==> config.mk <==
export PLATFORM = ihp-sg13g2
export DESIGN_NAME = car_alarm_siren_ctrl
export DESIGN_NICKNAME = d
export VERILOG_FILES = /design/src/rtl/car_alarm_pkg.sv /design/src/rtl/car_alarm_beep_gen.sv /design/src/rtl/car_alarm_siren_ctrl.sv
export SDC_FILE = /design/constraint.sdc
export NUM_CORES = 1
export LEC_CHECK = 0
export ABC_AREA = 1
export BUFFER_PORTS_ARGS = -buffer_cell sg13g2_buf_1
export CAP_MARGIN = 20
export CORE_AREA = 20 20 83 86
export CTS_CLUSTER_DIAMETER = 150
export DETAILED_ROUTE_END_ITERATION = 10
export DIE_AREA = 0 0 103 106
export GPL_TIMING_DRIVEN = 0
export PLACE_DENSITY = 0.57
export SYNTH_ARGS = -nofsm -noshare
export SYNTH_HDL_FRONTEND = slang
export SYNTH_HIERARCHICAL = 1
export SYNTH_SLANG_ARGS = --single-unit
==> constraint.sdc <==
create_clock -name clk -period 1.2 [get_ports clk]
set_input_delay 0.12 -clock clk [delete_from_list [all_inputs] [get_ports clk]]
set_output_delay 0.12 -clock clk [all_outputs]
set_load 0.03 [all_outputs]
==> src/rtl/car_alarm_pkg.sv <==
// Shared types and timing defaults for the car alarm siren controller.
// Optional feature macro: CAR_ALARM_BEEP_PATTERN_EN (pulsed siren).
package car_alarm_pkg;

  typedef enum logic [1:0] {
    IDLE    = 2'd0,
    GRACE   = 2'd1,
    SIREN   = 2'd2,
    LOCKOUT = 2'd3
  } alarm_state_t;

  localparam int GRACE_CYCLES_DEF     = 8;
  localparam int BEEP_HALF_PERIOD_DEF = 4;
  localparam int SIREN_TIMEOUT_DEF    = 64;
  localparam int CNT_W_DEF            = 8;

endpackage

==> src/rtl/car_alarm_beep_gen.sv <==
// Siren level generator driven by the SIREN phase counter.
// CAR_ALARM_BEEP_PATTERN_EN selects pulsed output; otherwise steady on.
module car_alarm_beep_gen
  import car_alarm_pkg::*;
#(
  parameter int BEEP_HALF_PERIOD = BEEP_HALF_PERIOD_DEF,
  parameter int CNT_W            = CNT_W_DEF
) (
  input  logic [CNT_W-1:0] i_cnt,
  input  logic             i_en,
  output logic             o_siren
);

`ifdef CAR_ALARM_BEEP_PATTERN_EN
  logic [CNT_W-1:0] w_phase;

  // Even half-periods are the audible phase.
  assign w_phase = i_cnt / CNT_W'(BEEP_HALF_PERIOD);
  assign o_siren = i_en & ~w_phase[0];
`else
  logic w_unused;

  assign w_unused = ^i_cnt;
  assign o_siren  = i_en;
`endif

endmodule

==> src/rtl/car_alarm_siren_ctrl.sv <==
// Alarm sequencer: grace window, bounded siren, lockout until condition clears.
// Optional feature macro: CAR_ALARM_BEEP_PATTERN_EN (pulsed siren).
module car_alarm_siren_ctrl
  import car_alarm_pkg::*;
#(
  parameter int GRACE_CYCLES     = GRACE_CYCLES_DEF,
  parameter int BEEP_HALF_PERIOD = BEEP_HALF_PERIOD_DEF,
  parameter int SIREN_TIMEOUT    = SIREN_TIMEOUT_DEF,
  parameter int CNT_W            = CNT_W_DEF
) (
  input  logic       clk,
  input  logic       reset,
  input  logic       CarAlarmSignal,
  input  logic       AcknowledgeBtn,
  output logic       SirenOut,
  output logic       WarningLed,
  output logic       AlarmActive,
  output logic [1:0] AlarmState
);

  localparam logic [CNT_W-1:0] GRACE_LAST = CNT_W'(GRACE_CYCLES - 1);
  localparam logic [CNT_W-1:0] SIREN_LAST = CNT_W'(SIREN_TIMEOUT - 1);

  alarm_state_t     r_state;
  alarm_state_t     w_state_nxt;
  logic [CNT_W-1:0] r_cnt;
  logic [CNT_W-1:0] w_cnt_nxt;
  logic             r_siren;
  logic             r_led;
  logic             r_active;
  logic             w_beep;

  always_comb begin
    w_state_nxt = r_state;
    w_cnt_nxt   = r_cnt;
    unique case (r_state)
      IDLE: begin
        if (CarAlarmSignal) begin
          w_state_nxt = GRACE;
          w_cnt_nxt   = '0;
        end
      end
      GRACE: begin
        if (AcknowledgeBtn) begin
          w_state_nxt = LOCKOUT;
        end else if (!CarAlarmSignal) begin
          w_state_nxt = IDLE;
        end else if (r_cnt == GRACE_LAST) begin
          w_state_nxt = SIREN;
          w_cnt_nxt   = '0;
        end else begin
          w_cnt_nxt = r_cnt + 1'b1;
        end
      end
      SIREN: begin
        // Condition is latched here; only ack or timeout ends the siren.
        if (AcknowledgeBtn || (r_cnt == SIREN_LAST)) begin
          w_state_nxt = LOCKOUT;
        end else begin
          w_cnt_nxt = r_cnt + 1'b1;
        end
      end
      LOCKOUT: begin
        if (!CarAlarmSignal) begin
          w_state_nxt = IDLE;
        end
      end
      default: begin
        w_state_nxt = IDLE;
        w_cnt_nxt   = '0;
      end
    endcase
  end

  car_alarm_beep_gen #(
    .BEEP_HALF_PERIOD (BEEP_HALF_PERIOD),
    .CNT_W            (CNT_W)
  ) u_beep (
    .i_cnt   (w_cnt_nxt),
    .i_en    (w_state_nxt == SIREN),
    .o_siren (w_beep)
  );

  // Outputs track next state so they switch on the same edge as the state.
  always_ff @(posedge clk or posedge reset) begin
    if (reset) begin
      r_state  <= IDLE;
      r_cnt    <= '0;
      r_siren  <= 1'b0;
      r_led    <= 1'b0;
      r_active <= 1'b0;
    end else begin
      r_state  <= w_state_nxt;
      r_cnt    <= w_cnt_nxt;
      r_siren  <= w_beep;
      r_led    <= (w_state_nxt == GRACE);
      r_active <= (w_state_nxt == SIREN);
    end
  end

  assign SirenOut    = r_siren;
  assign WarningLed  = r_led;
  assign AlarmActive = r_active;
  assign AlarmState  = r_state;

endmodule

==> run metrics, run 1 <==
post-layout minimum cycle time 1130 ps; Slew headroom 90.1%; worst r2r path cells 9; Setup crit start kind register; vias 720; synthesis-to-layout area growth 13.5%; pre-CTS WS 14.3 ps; Final Skew 9.05 ps; worst r2r dst SirenOut$_DFF_PP0_; main combinational cell family by area after synthesis simple AND/OR/NAND/NOR gates; Reg2Reg Launch Point r_cnt[6]$_DFF_PP0_; worst-skew pair later-pin latency 180 ps; share of cells above drive strength 1 18.0%; die height 106 um; Worst Hold Class input port to register; min-delay src CarAlarmSignal; CP Cell Sequence nor2_2, inv_1, nor3_2, nand4_1, buf_1, a21oi_2, nand2_2, nor2b_1, buf_1; Hold Path Sink AlarmState[1]$_DFF_PP0_; Net Count, Synth 104; drt wl/cell 19.6 um; setup ws final 72.4 ps; I/O pin total 9; CP peak stage delay 220 ps; synthesized cell area 1390 um2; Critical Path AT 1180 ps; R2R setup slack 70 ps; vias in the first global route 692; post-synthesis compound-gate area fraction 11.2%; Crit Path Max Fanout 4; Metal4 GRT Util 0%; Initial Utilization 36.8%; CTS buffer count 3; status completed; Global Route Metal2 Usage 7.40%; fraction of the mapped netlist area in simple logic gates 32.7%; RSZ-0062 raised after global routing true; GRT busiest layer Metal2; xor and xnor area share after synthesis 2.09%; Metal3 usage 5.56%; WL Metal2 1240 um; CTS tree built; DRC Markers 0; htree depth 1; Non-Filler Instances 122; clk sinks 13; Placer Congestion 0.468; Synth area leader dfrbpq_1; Leakage 143 nW; first-pass GRT wire length 3760 um; ant diodes 0; most numerous cell in the Yosys netlist inv_1; Most common cell on crit path buf_1; Crit-path slowest cell dfrbpq_2; PwrDens 944 nW/um2; Max clock buf depth 2; syn avg cell area 13.9 um2; vias per inst 5.90; antenna violations before repair 0; Critical Path Sink Type register; max-fanout violation count 0; Ys Warns 4; Worst VDD drop 0.00910 V; Iter 0 DRT Violations 40; largest net degree at the start of global routing 9; PortBufs 8; gr ovfl total 0; Synth cell types 21; share of the synthesized area in the top cell type 45.9%; worst hold stages 3; Worst Path Required 1260 ps; fin crit share 94.0%; Hold Vio Cnt, Final 0; n_taps 0; top cells by count, synth inv_1 (16), nand2_1 (14), dfrbpq_1 (13), nand3_1 (9); Rows 16; Slew Viols, Final 0; Post-Route WL 2390 um; die area 10900 um2; number of nets in the layout 127; Max Cap Viol 0; endpoints failing setup 0; post-route ant nets 0; GRT Util Overall 3.18%; Main synth FF type dfrbpq_1; Pre-antenna DRT Iters 4; total core area 3770 um2; die width 103 um; dpl hpwl 1790 um; Metal4 wire len 74 um; hold_ws 221 ps; Inst Count DP 110; Synth area leaders dfrbpq_1 (46%), nand2_1 (7.3%), inv_1 (6.3%); Worst Tran Pin Value 247 ps; Mapped Cells 100; clock slew at reported path FFs 80 ps; clock root cell buf_2; Setup CP Type register to register; Seq/Total Area, Yosys 45.9%; fmax 887 MHz; Metal3 Wirelength 1080 um; Yosys reg bits 13; post-synthesis mux area share 0%
area by class of cell:
| type | count | area (um2) |
|---|---|---|
| clock inverter | 1 | 5.44 |
| clock buffer | 3 | 27.2 |
| fill | 245 | 2200 |
| timing repair buffer | 18 | 132 |
| multi-input combinational | 68 | 655 |
| inverter | 18 | 105 |
| buffer | 1 | 7.26 |
| sequential | 13 | 642 |
metrics by stage:
| step | utilization (%) | TNS [ps] | power (W) | instance area [um2] |
|---|---|---|---|---|
| CTS | 40.1 | 0 | 0.00146 | 1520 |
| finish | 41.7 | 0 | 0.00149 | 1570 |
| global placement | 38.3 | -8.38 | 0.00132 | 1450 |
| global route | 41.7 | -44.8 | 0.00158 | 1570 |
| floorplan | - | 0 | 0.00119 | 1390 |
| detailed placement | 38.7 | 0 | 0.00132 | 1460 |
worst max-delay path, delay by kind of cell, from the launching register on:
family | cells | cell delay [ps]
and+or+nand+nor | 5 | 460
buffers and inverters | 3 | 260
DFF | 1 | 220
AOI/OAI and AO/OA | 1 | 80
cell families (layout without fill, tap and decap cells):
logic type / Yosys count / count (layout)
compound gates: 16 / 16
xor+xnor: 2 / 2
buf+inv: 19 / 41
flops: 13 / 13
simple gates: 50 / 50
routing by layer:
metal	part of all wire, %	up-vias
Metal5	0	-
Metal3	45	22
Metal4	3.1	0
Metal1	-	378
Metal2	52	320
state kept, by name (all words and copies together) (netlist names):
name         count
AlarmActive      1
AlarmState       2
SirenOut         1
WarningLed       1
r_cnt            8
worst max-delay path by stage:
stage                                       start            endpoint
after detailed placement       r_cnt[0]$_DFF_PP0_  SirenOut$_DFF_PP0_
after CTS                      r_cnt[0]$_DFF_PP0_  SirenOut$_DFF_PP0_
after global placement         r_cnt[0]$_DFF_PP0_  SirenOut$_DFF_PP0_
after floorplan           AlarmState[0]$_DFF_PP0_  r_cnt[1]$_DFF_PP0_
final                          r_cnt[6]$_DFF_PP0_  SirenOut$_DFF_PP0_
after global routing           r_cnt[6]$_DFF_PP0_  SirenOut$_DFF_PP0_
where the power goes:
part           internal (W)  switching, W  total [W]
Sequential         0.000760     0.0000593   0.000819
Clock             0.0000528     0.0000876   0.000141
Combinational      0.000178      0.000348   0.000526
repair_timing:
item,in CTS,in global routing
resized for setup,0,7
cloned,0,0
endpoints found under the setup margin,1,10
hold endpoints to repair,0,0
hold buffers,0,0
setup buffers,3,5
pin swaps,2,6
layout by cell type, fill, tap and decap left out, types with 2 or more instances in the layout:
cell type and instances:
a21oi_1 4, a22oi_1 3, buf_1 18, buf_2 4
dfrbpq_1 10, dfrbpq_2 3, inv_1 17, nand2_1 12
nand2_2 5, nand2b_1 4, nand3_1 9, nand4_1 3
nor2_1 6, nor2_2 4, nor2b_1 2, nor3_2 3
o21ai_1 7, xnor2_1 2
(Power assumes the default switching activity.)
==> run 2, diff against run 1 <==
CELL_PAD_IN_SITES_DETAIL_PLACEMENT = 1   (was unset)
CELL_PAD_IN_SITES_GLOBAL_PLACEMENT = 1   (was unset)
HOLD_SLACK_MARGIN = 0.08   (was unset)
PLACE_DENSITY = 0.69   (was 0.57)
==> run 2 against run 1 <==
Sequential power about the same. Highest routed layer unchanged. Largest power group unchanged. Die area is the same. Cell count up 0.82%. Global-route usage increased by 0.49 points. First-iteration DRC count fell by 10%. Wire length up 18%. Sequential share of layout area fell by 0.14 points. Fmax up 0.23%.
==> run metrics, run 2 (synthesis results as in run 1) <==
R2R setup slack 80 ps (about the same); largest reg by FF count r_cnt; DRC Markers 0 (unchanged); Leakage 128 nW (-10%); CTS buffer count 3 (unchanged); Worst path depth 7 (-2); Crit Path Max Fanout 3 (-1); Metal4 wire len 65 um (-12%); Worst Hold Class input port to register; Iter 0 DRT Violations 36 (-10%); endpoints failing setup 0 (unchanged); worst r2r path cells 7 (-2); ant diodes 0 (unchanged); Worst Path Required 1270 ps (about the same); Critical Path AT 1190 ps (about the same); vias 727 (+0.97%); PwrDens 948 nW/um2 (+0.51%); fin crit share 93.7% (-0.22 points); synthesis-to-layout area growth 13.9%; Slew Viols, Final 0 (unchanged); clk sinks 13 (unchanged); worst r2r dst SirenOut$_DFF_PP0_; n_taps 0 (unchanged); Final Skew 2.14 ps (-6.91 ps); die width 103 um (unchanged); worst-skew pair later-pin latency 180 ps (about the same); Crit-path slowest cell dfrbpq_2; antenna violations before repair 0 (unchanged); Critical Path Sink Type register; Slew headroom 91.1% (+0.95 points); most frequent cells in the layout buf_1 (18), inv_1 (16), nand2_1 (13), dfrbpq_1 (10), nand3_1 (9); clock slew at reported path FFs 80 ps (about the same); Crit path max-delay family simple AND/OR/NAND/NOR gates; CP Buf/Inv Count 2 (-1); largest net degree at the start of global routing 9 (unchanged); post-layout minimum cycle time 1120 ps (-2.59 ps); Reg2Reg Launch Point r_cnt[6]$_DFF_PP0_; setup ws final 75.0 ps (+2.59 ps); Pre-antenna DRT Iters 4 (unchanged); GRT Util Overall 3.67% (+0.49 points); vias per inst 5.91 (+0.15%); Worst VDD drop 0.00702 V (-23%); pre-CTS WS -48.7 ps (-62.9 ps); clock root cell buf_2; status completed; drt wl/cell 23.0 um (+17%); commonest non-fill, non-tap cell in the layout buf_1; total core area 3770 um2 (unchanged); I/O pin total 9 (unchanged); vias in the first global route 728 (+5.2%); WL Metal2 1630 um (+32%); die height 106 um (unchanged); Post-Route WL 2830 um (+18%); hold_ws 242 ps (+20.9 ps); max FFs per register 8 (unchanged); Placer Congestion 0.483 (+3.2%); crit path capture SirenOut$_DFF_PP0_; max-fanout violation count 0 (unchanged); number of nets in the layout 128 (+0.79%); Setup CP Type register to register; share of cells above drive strength 1 18.7% (+0.67 points); RSZ-0062 raised after global routing true; CP Cell Sequence nor2_2, inv_1, nor3_2, nand4_1, o21ai_1, nor2b_2, buf_1; htree depth 1 (unchanged); PortBufs 8 (unchanged); Hold Vio Cnt, Final 0 (unchanged); fmax 889 MHz (+0.23%); CTS tree built; Metal3 Wirelength 1140 um (+5.1%); post-route ant nets 0 (unchanged); dpl hpwl 2170 um (+21%); Worst Tran Pin Value 223 ps (-23.7 ps); Tot Pwr 0.00150 W (+0.85%); Initial Utilization 36.8% (unchanged); Max clock buf depth 2 (unchanged); Setup crit start kind register; Highest Signal Layer Metal4; CTS Hold Bufs 0 (unchanged); Max Cap Viol 0 (unchanged); Crit. Startpoint r_cnt[6]$_DFF_PP0_; Rows 16 (unchanged); CP peak stage delay 210 ps (about the same); first-pass GRT wire length 4330 um (+15%); die area 10900 um2 (unchanged); gr ovfl total 0 (unchanged)
[run 2: cell count changes in the layout (fill, tap and decap cells not counted), sizes merged]
cell,delta
buf,+1
[run 2: how the worst min path moves through the flow]
stage	from	endpoint	slack, ps	cells after the start
after floorplan	AcknowledgeBtn	r_cnt[3]$_DFF_PP0_	280	3
after global placement	r_cnt[2]$_DFF_PP0_	r_cnt[2]$_DFF_PP0_	300	2
after detailed placement	r_cnt[2]$_DFF_PP0_	r_cnt[2]$_DFF_PP0_	310	2
after CTS	CarAlarmSignal	WarningLed$_DFF_PP0_	230	4
after global routing	AcknowledgeBtn	r_cnt[3]$_DFF_PP0_	240	4
final	CarAlarmSignal	AlarmState[1]$_DFF_PP0_	240	3
[run 2: report_power, final]
part	internal [W]	switching (W)
Clock	0.0000530	0.0000944
Combinational	0.000180	0.000353
Sequential	0.000759	0.0000595
[run 2: metal layers]
layer   global-route usage (%)  up-vias
Metal4                       0        0
Metal3                    5.73       13
Metal2                    9.52      331
Metal5                       0        -
Metal1                       -      383
[run 2: area by class of cell]
| class | instances | area (um2) |
|---|---|---|
| fill | 293 | 2190 |
| multi-input combinational | 68 | 650 |
| sequential | 13 | 642 |
| timing repair buffer | 19 | 142 |
| inverter | 18 | 107 |
| clock buffer | 3 | 27.2 |
| buffer | 1 | 7.26 |
| clock inverter | 1 | 5.44 |
[run 2: repair_timing]
action	4_1_cts	5_1_grt
setup buffers	2	7
resized for setup	1	6
endpoints found under the setup margin	5	10
pin swaps	3	5
[run 2: metrics by stage]
step	setup TNS, ps	std cells	util, %	area, um2
final	0	123	41.9	1580
after global routing	-101	123	41.9	1580
after CTS	0	116	40.0	1510
after detailed placement	-127	110	38.7	1460
after global placement	-2.38	108	38.3	1450
after floorplan	0	100	-	1390
[run 2: worst reg2reg max path, stage by stage, from the launching register on]
cell	delay, ps
dfrbpq_2	210
nor2_2	70
inv_1	60
nor3_2	110
nand4_1	180
o21ai_1	180
nor2b_2	150
buf_1	70
==> run 3, diff against run 2 <==
BUFFER_PORTS_ARGS = unset   (was -buffer_cell sg13g2_buf_1)
CTS_BUF_LIST = sg13g2_buf_2   (was unset)
DONT_BUFFER_PORTS = 1   (was unset)
PLACE_DENSITY = 0.66   (was 0.69)
==> run 3 against run 2 <==
Count of clock-buffer cells in the layout unchanged. Hold slack lost 120 ps. Wire length grew 3.6%. Largest power group unchanged. Highest routed layer unchanged.
==> run metrics, run 3 (synthesis results as in run 1) <==
first-pass GRT wire length 4530 um (+4.6%); crit path capture r_cnt[4]$_DFF_PP0_; PortBufs 0 (-8); worst-skew pair later-pin latency 170 ps (about the same); post-layout minimum cycle time 1160 ps (+39.3 ps); synthesis-to-layout area growth 15.6%; fmax 859 MHz (-3.4%); final core utilization 42.5% (+0.62 points); antenna violations before repair 0 (unchanged); Iter 0 DRT Violations 27 (-25%); Most common cell on crit path buf_2; PwrDens 956 nW/um2 (+0.79%); worst r2r path cells 10 (+3); die width 103 um (unchanged); Crit-path slowest cell dfrbpq_2; max-fanout violation count 0 (unchanged); Slew Viols, Final 0 (unchanged); gr ovfl total 0 (unchanged); number of nets in the layout 129 (+0.78%); TNS Setup 0 ps (unchanged); post-route ant nets 0 (unchanged); vias per inst 5.96 (+0.83%); WL Metal2 1690 um (+3.7%); clock root cell buf_2; die area 10900 um2 (unchanged); Post-Route WL 2940 um (+3.6%); Worst Tran Pin Value 278 ps (+54.5 ps); R2R setup slack 40 ps (-40 ps); ant diodes 0 (unchanged); Worst Hold Class input port to register; Setup CP Type register to register; pre-CTS WS -83.0 ps (-34.3 ps); Pre-antenna DRT Iters 4 (unchanged); CP Cell Sequence inv_4, nor2_2, nand3_1, buf_2, o21ai_1, buf_2, buf_1, a22oi_1, nand2b_1, nand2_1; DRC Markers 0 (unchanged); Final Skew 3.81 ps (+1.67 ps); worst hold stages 3 (unchanged); largest net degree at the start of global routing 9 (unchanged); max FFs per register 8 (unchanged); share of cells above drive strength 1 23.4% (+4.7 points); Worst VDD drop 0.00478 V (-32%); Crit Path Max Fanout 5 (+2); setup ws final 35.7 ps (-39.3 ps); I/O pin total 9 (unchanged); fin crit share 97.0% (+3.3 points); FILL cells 290 (-1.0%); clock slew at reported path FFs 80 ps (about the same); endpoints failing setup 0 (unchanged); htree depth 1 (unchanged); Crit. Startpoint AlarmState[0]$_DFF_PP0_; status completed; CTS tree built; n_taps 0 (unchanged); Max Cap Viol 0 (unchanged); hold_ws 124 ps (-118 ps); clk sinks 13 (unchanged); total core area 3770 um2 (unchanged); worst r2r dst r_cnt[4]$_DFF_PP0_; Critical Path AT 1230 ps (+40 ps); vias 739 (+1.7%); CP peak stage delay 270 ps (+60 ps); drt wl/cell 23.7 um (+2.8%); Initial Utilization 36.8% (unchanged); vias in the first global route 734 (+0.82%); largest reg by FF count r_cnt; CTS buffer count 3 (unchanged); Leakage 127 nW (-1.4%); Max clock buf depth 2 (unchanged); CP Buf/Inv Count 4 (+2); most frequent cells in the layout buf_1 (19), inv_1 (14), nand2_1 (12), nand3_1 (9), dfrbpq_1 (8); die height 106 um (unchanged); Metal3 Wirelength 1180 um (+4.0%); GRT Util Overall 3.85% (+0.18 points); Crit path max-delay family buffers and inverters; min-delay src AcknowledgeBtn; Worst path depth 10 (+3); Slew headroom 88.9% (-2.2 points); Reg2Reg Launch Point AlarmState[0]$_DFF_PP0_; Hold Vio Cnt, Final 0 (unchanged); Worst Path Required 1270 ps (about the same); Setup crit start kind register; Critical Path Sink Type register; Metal4 wire len 59 um (-9.2%); CTS Hold Bufs 0 (unchanged); dpl hpwl 2090 um (-3.3%); Placer Congestion 0.482 (-0.31%); commonest non-fill, non-tap cell in the layout buf_1; Rows 16 (unchanged)
-- run 3: cell type report --
cell class                 count  area, um2  share of cell area [%]
sequential                    13        646                    40.3
inverter                      18        111                    6.90
timing repair buffer          20        149                    9.28
clock inverter                 1       5.44                   0.339
multi-input combinational     68        659                    41.1
buffer                         1       7.26                   0.452
clock buffer                   3       27.2                    1.70
-- run 3: worst min-delay path, delay by kind of cell --
kind,cells,cell delay (ps)
simple gates,1,50
compound gates,2,100
-- run 3: power breakdown --
part	switching [W]	total, W	internal [W]
Clock	0.0000884	0.000141	0.0000529
Combinational	0.000293	0.000487	0.000193
Sequential	0.000139	0.000905	0.000766
Total	0.000521	0.00153	0.00101
-- run 3: per-layer routing --
layer	global-route usage [%]	part of all wire, %	vias to the layer above
Metal5	0	0	-
Metal4	0	2.0	0
Metal3	5.79	40	15
Metal2	10.3	58	340
Metal1	-	-	384
-- run 3: worst min path at each step --
stage	slack, ps	endpoint
2_1_floorplan	280	r_cnt[3]$_DFF_PP0_
3_3_place_gp	310	r_cnt[2]$_DFF_PP0_
3_5_place_dp	310	r_cnt[3]$_DFF_PP0_
4_1_cts	120	r_cnt[3]$_DFF_PP0_
5_1_grt	140	r_cnt[3]$_DFF_PP0_
6_report	120	r_cnt[3]$_DFF_PP0_
-- run 3: timing repair --
item | 4_1_cts | 5_1_grt
cloned | 0 | 0
gates resized for setup | 2 | 12
setup buffers | 8 | 10
setup endpoints to repair | 7 | 9
hold endpoints to repair | 0 | 0
pin swaps | 4 | 6
-- run 3: per-stage QoR --
step | instance area (um2) | std cells | total power (W)
6_report | 1600 | 124 | 0.00153
3_5_place_dp | 1400 | 102 | 0.00131
2_1_floorplan | 1390 | 100 | 0.00119
4_1_cts | 1500 | 114 | 0.00148
3_3_place_gp | 1390 | 100 | 0.00129
5_1_grt | 1600 | 124 | 0.00163
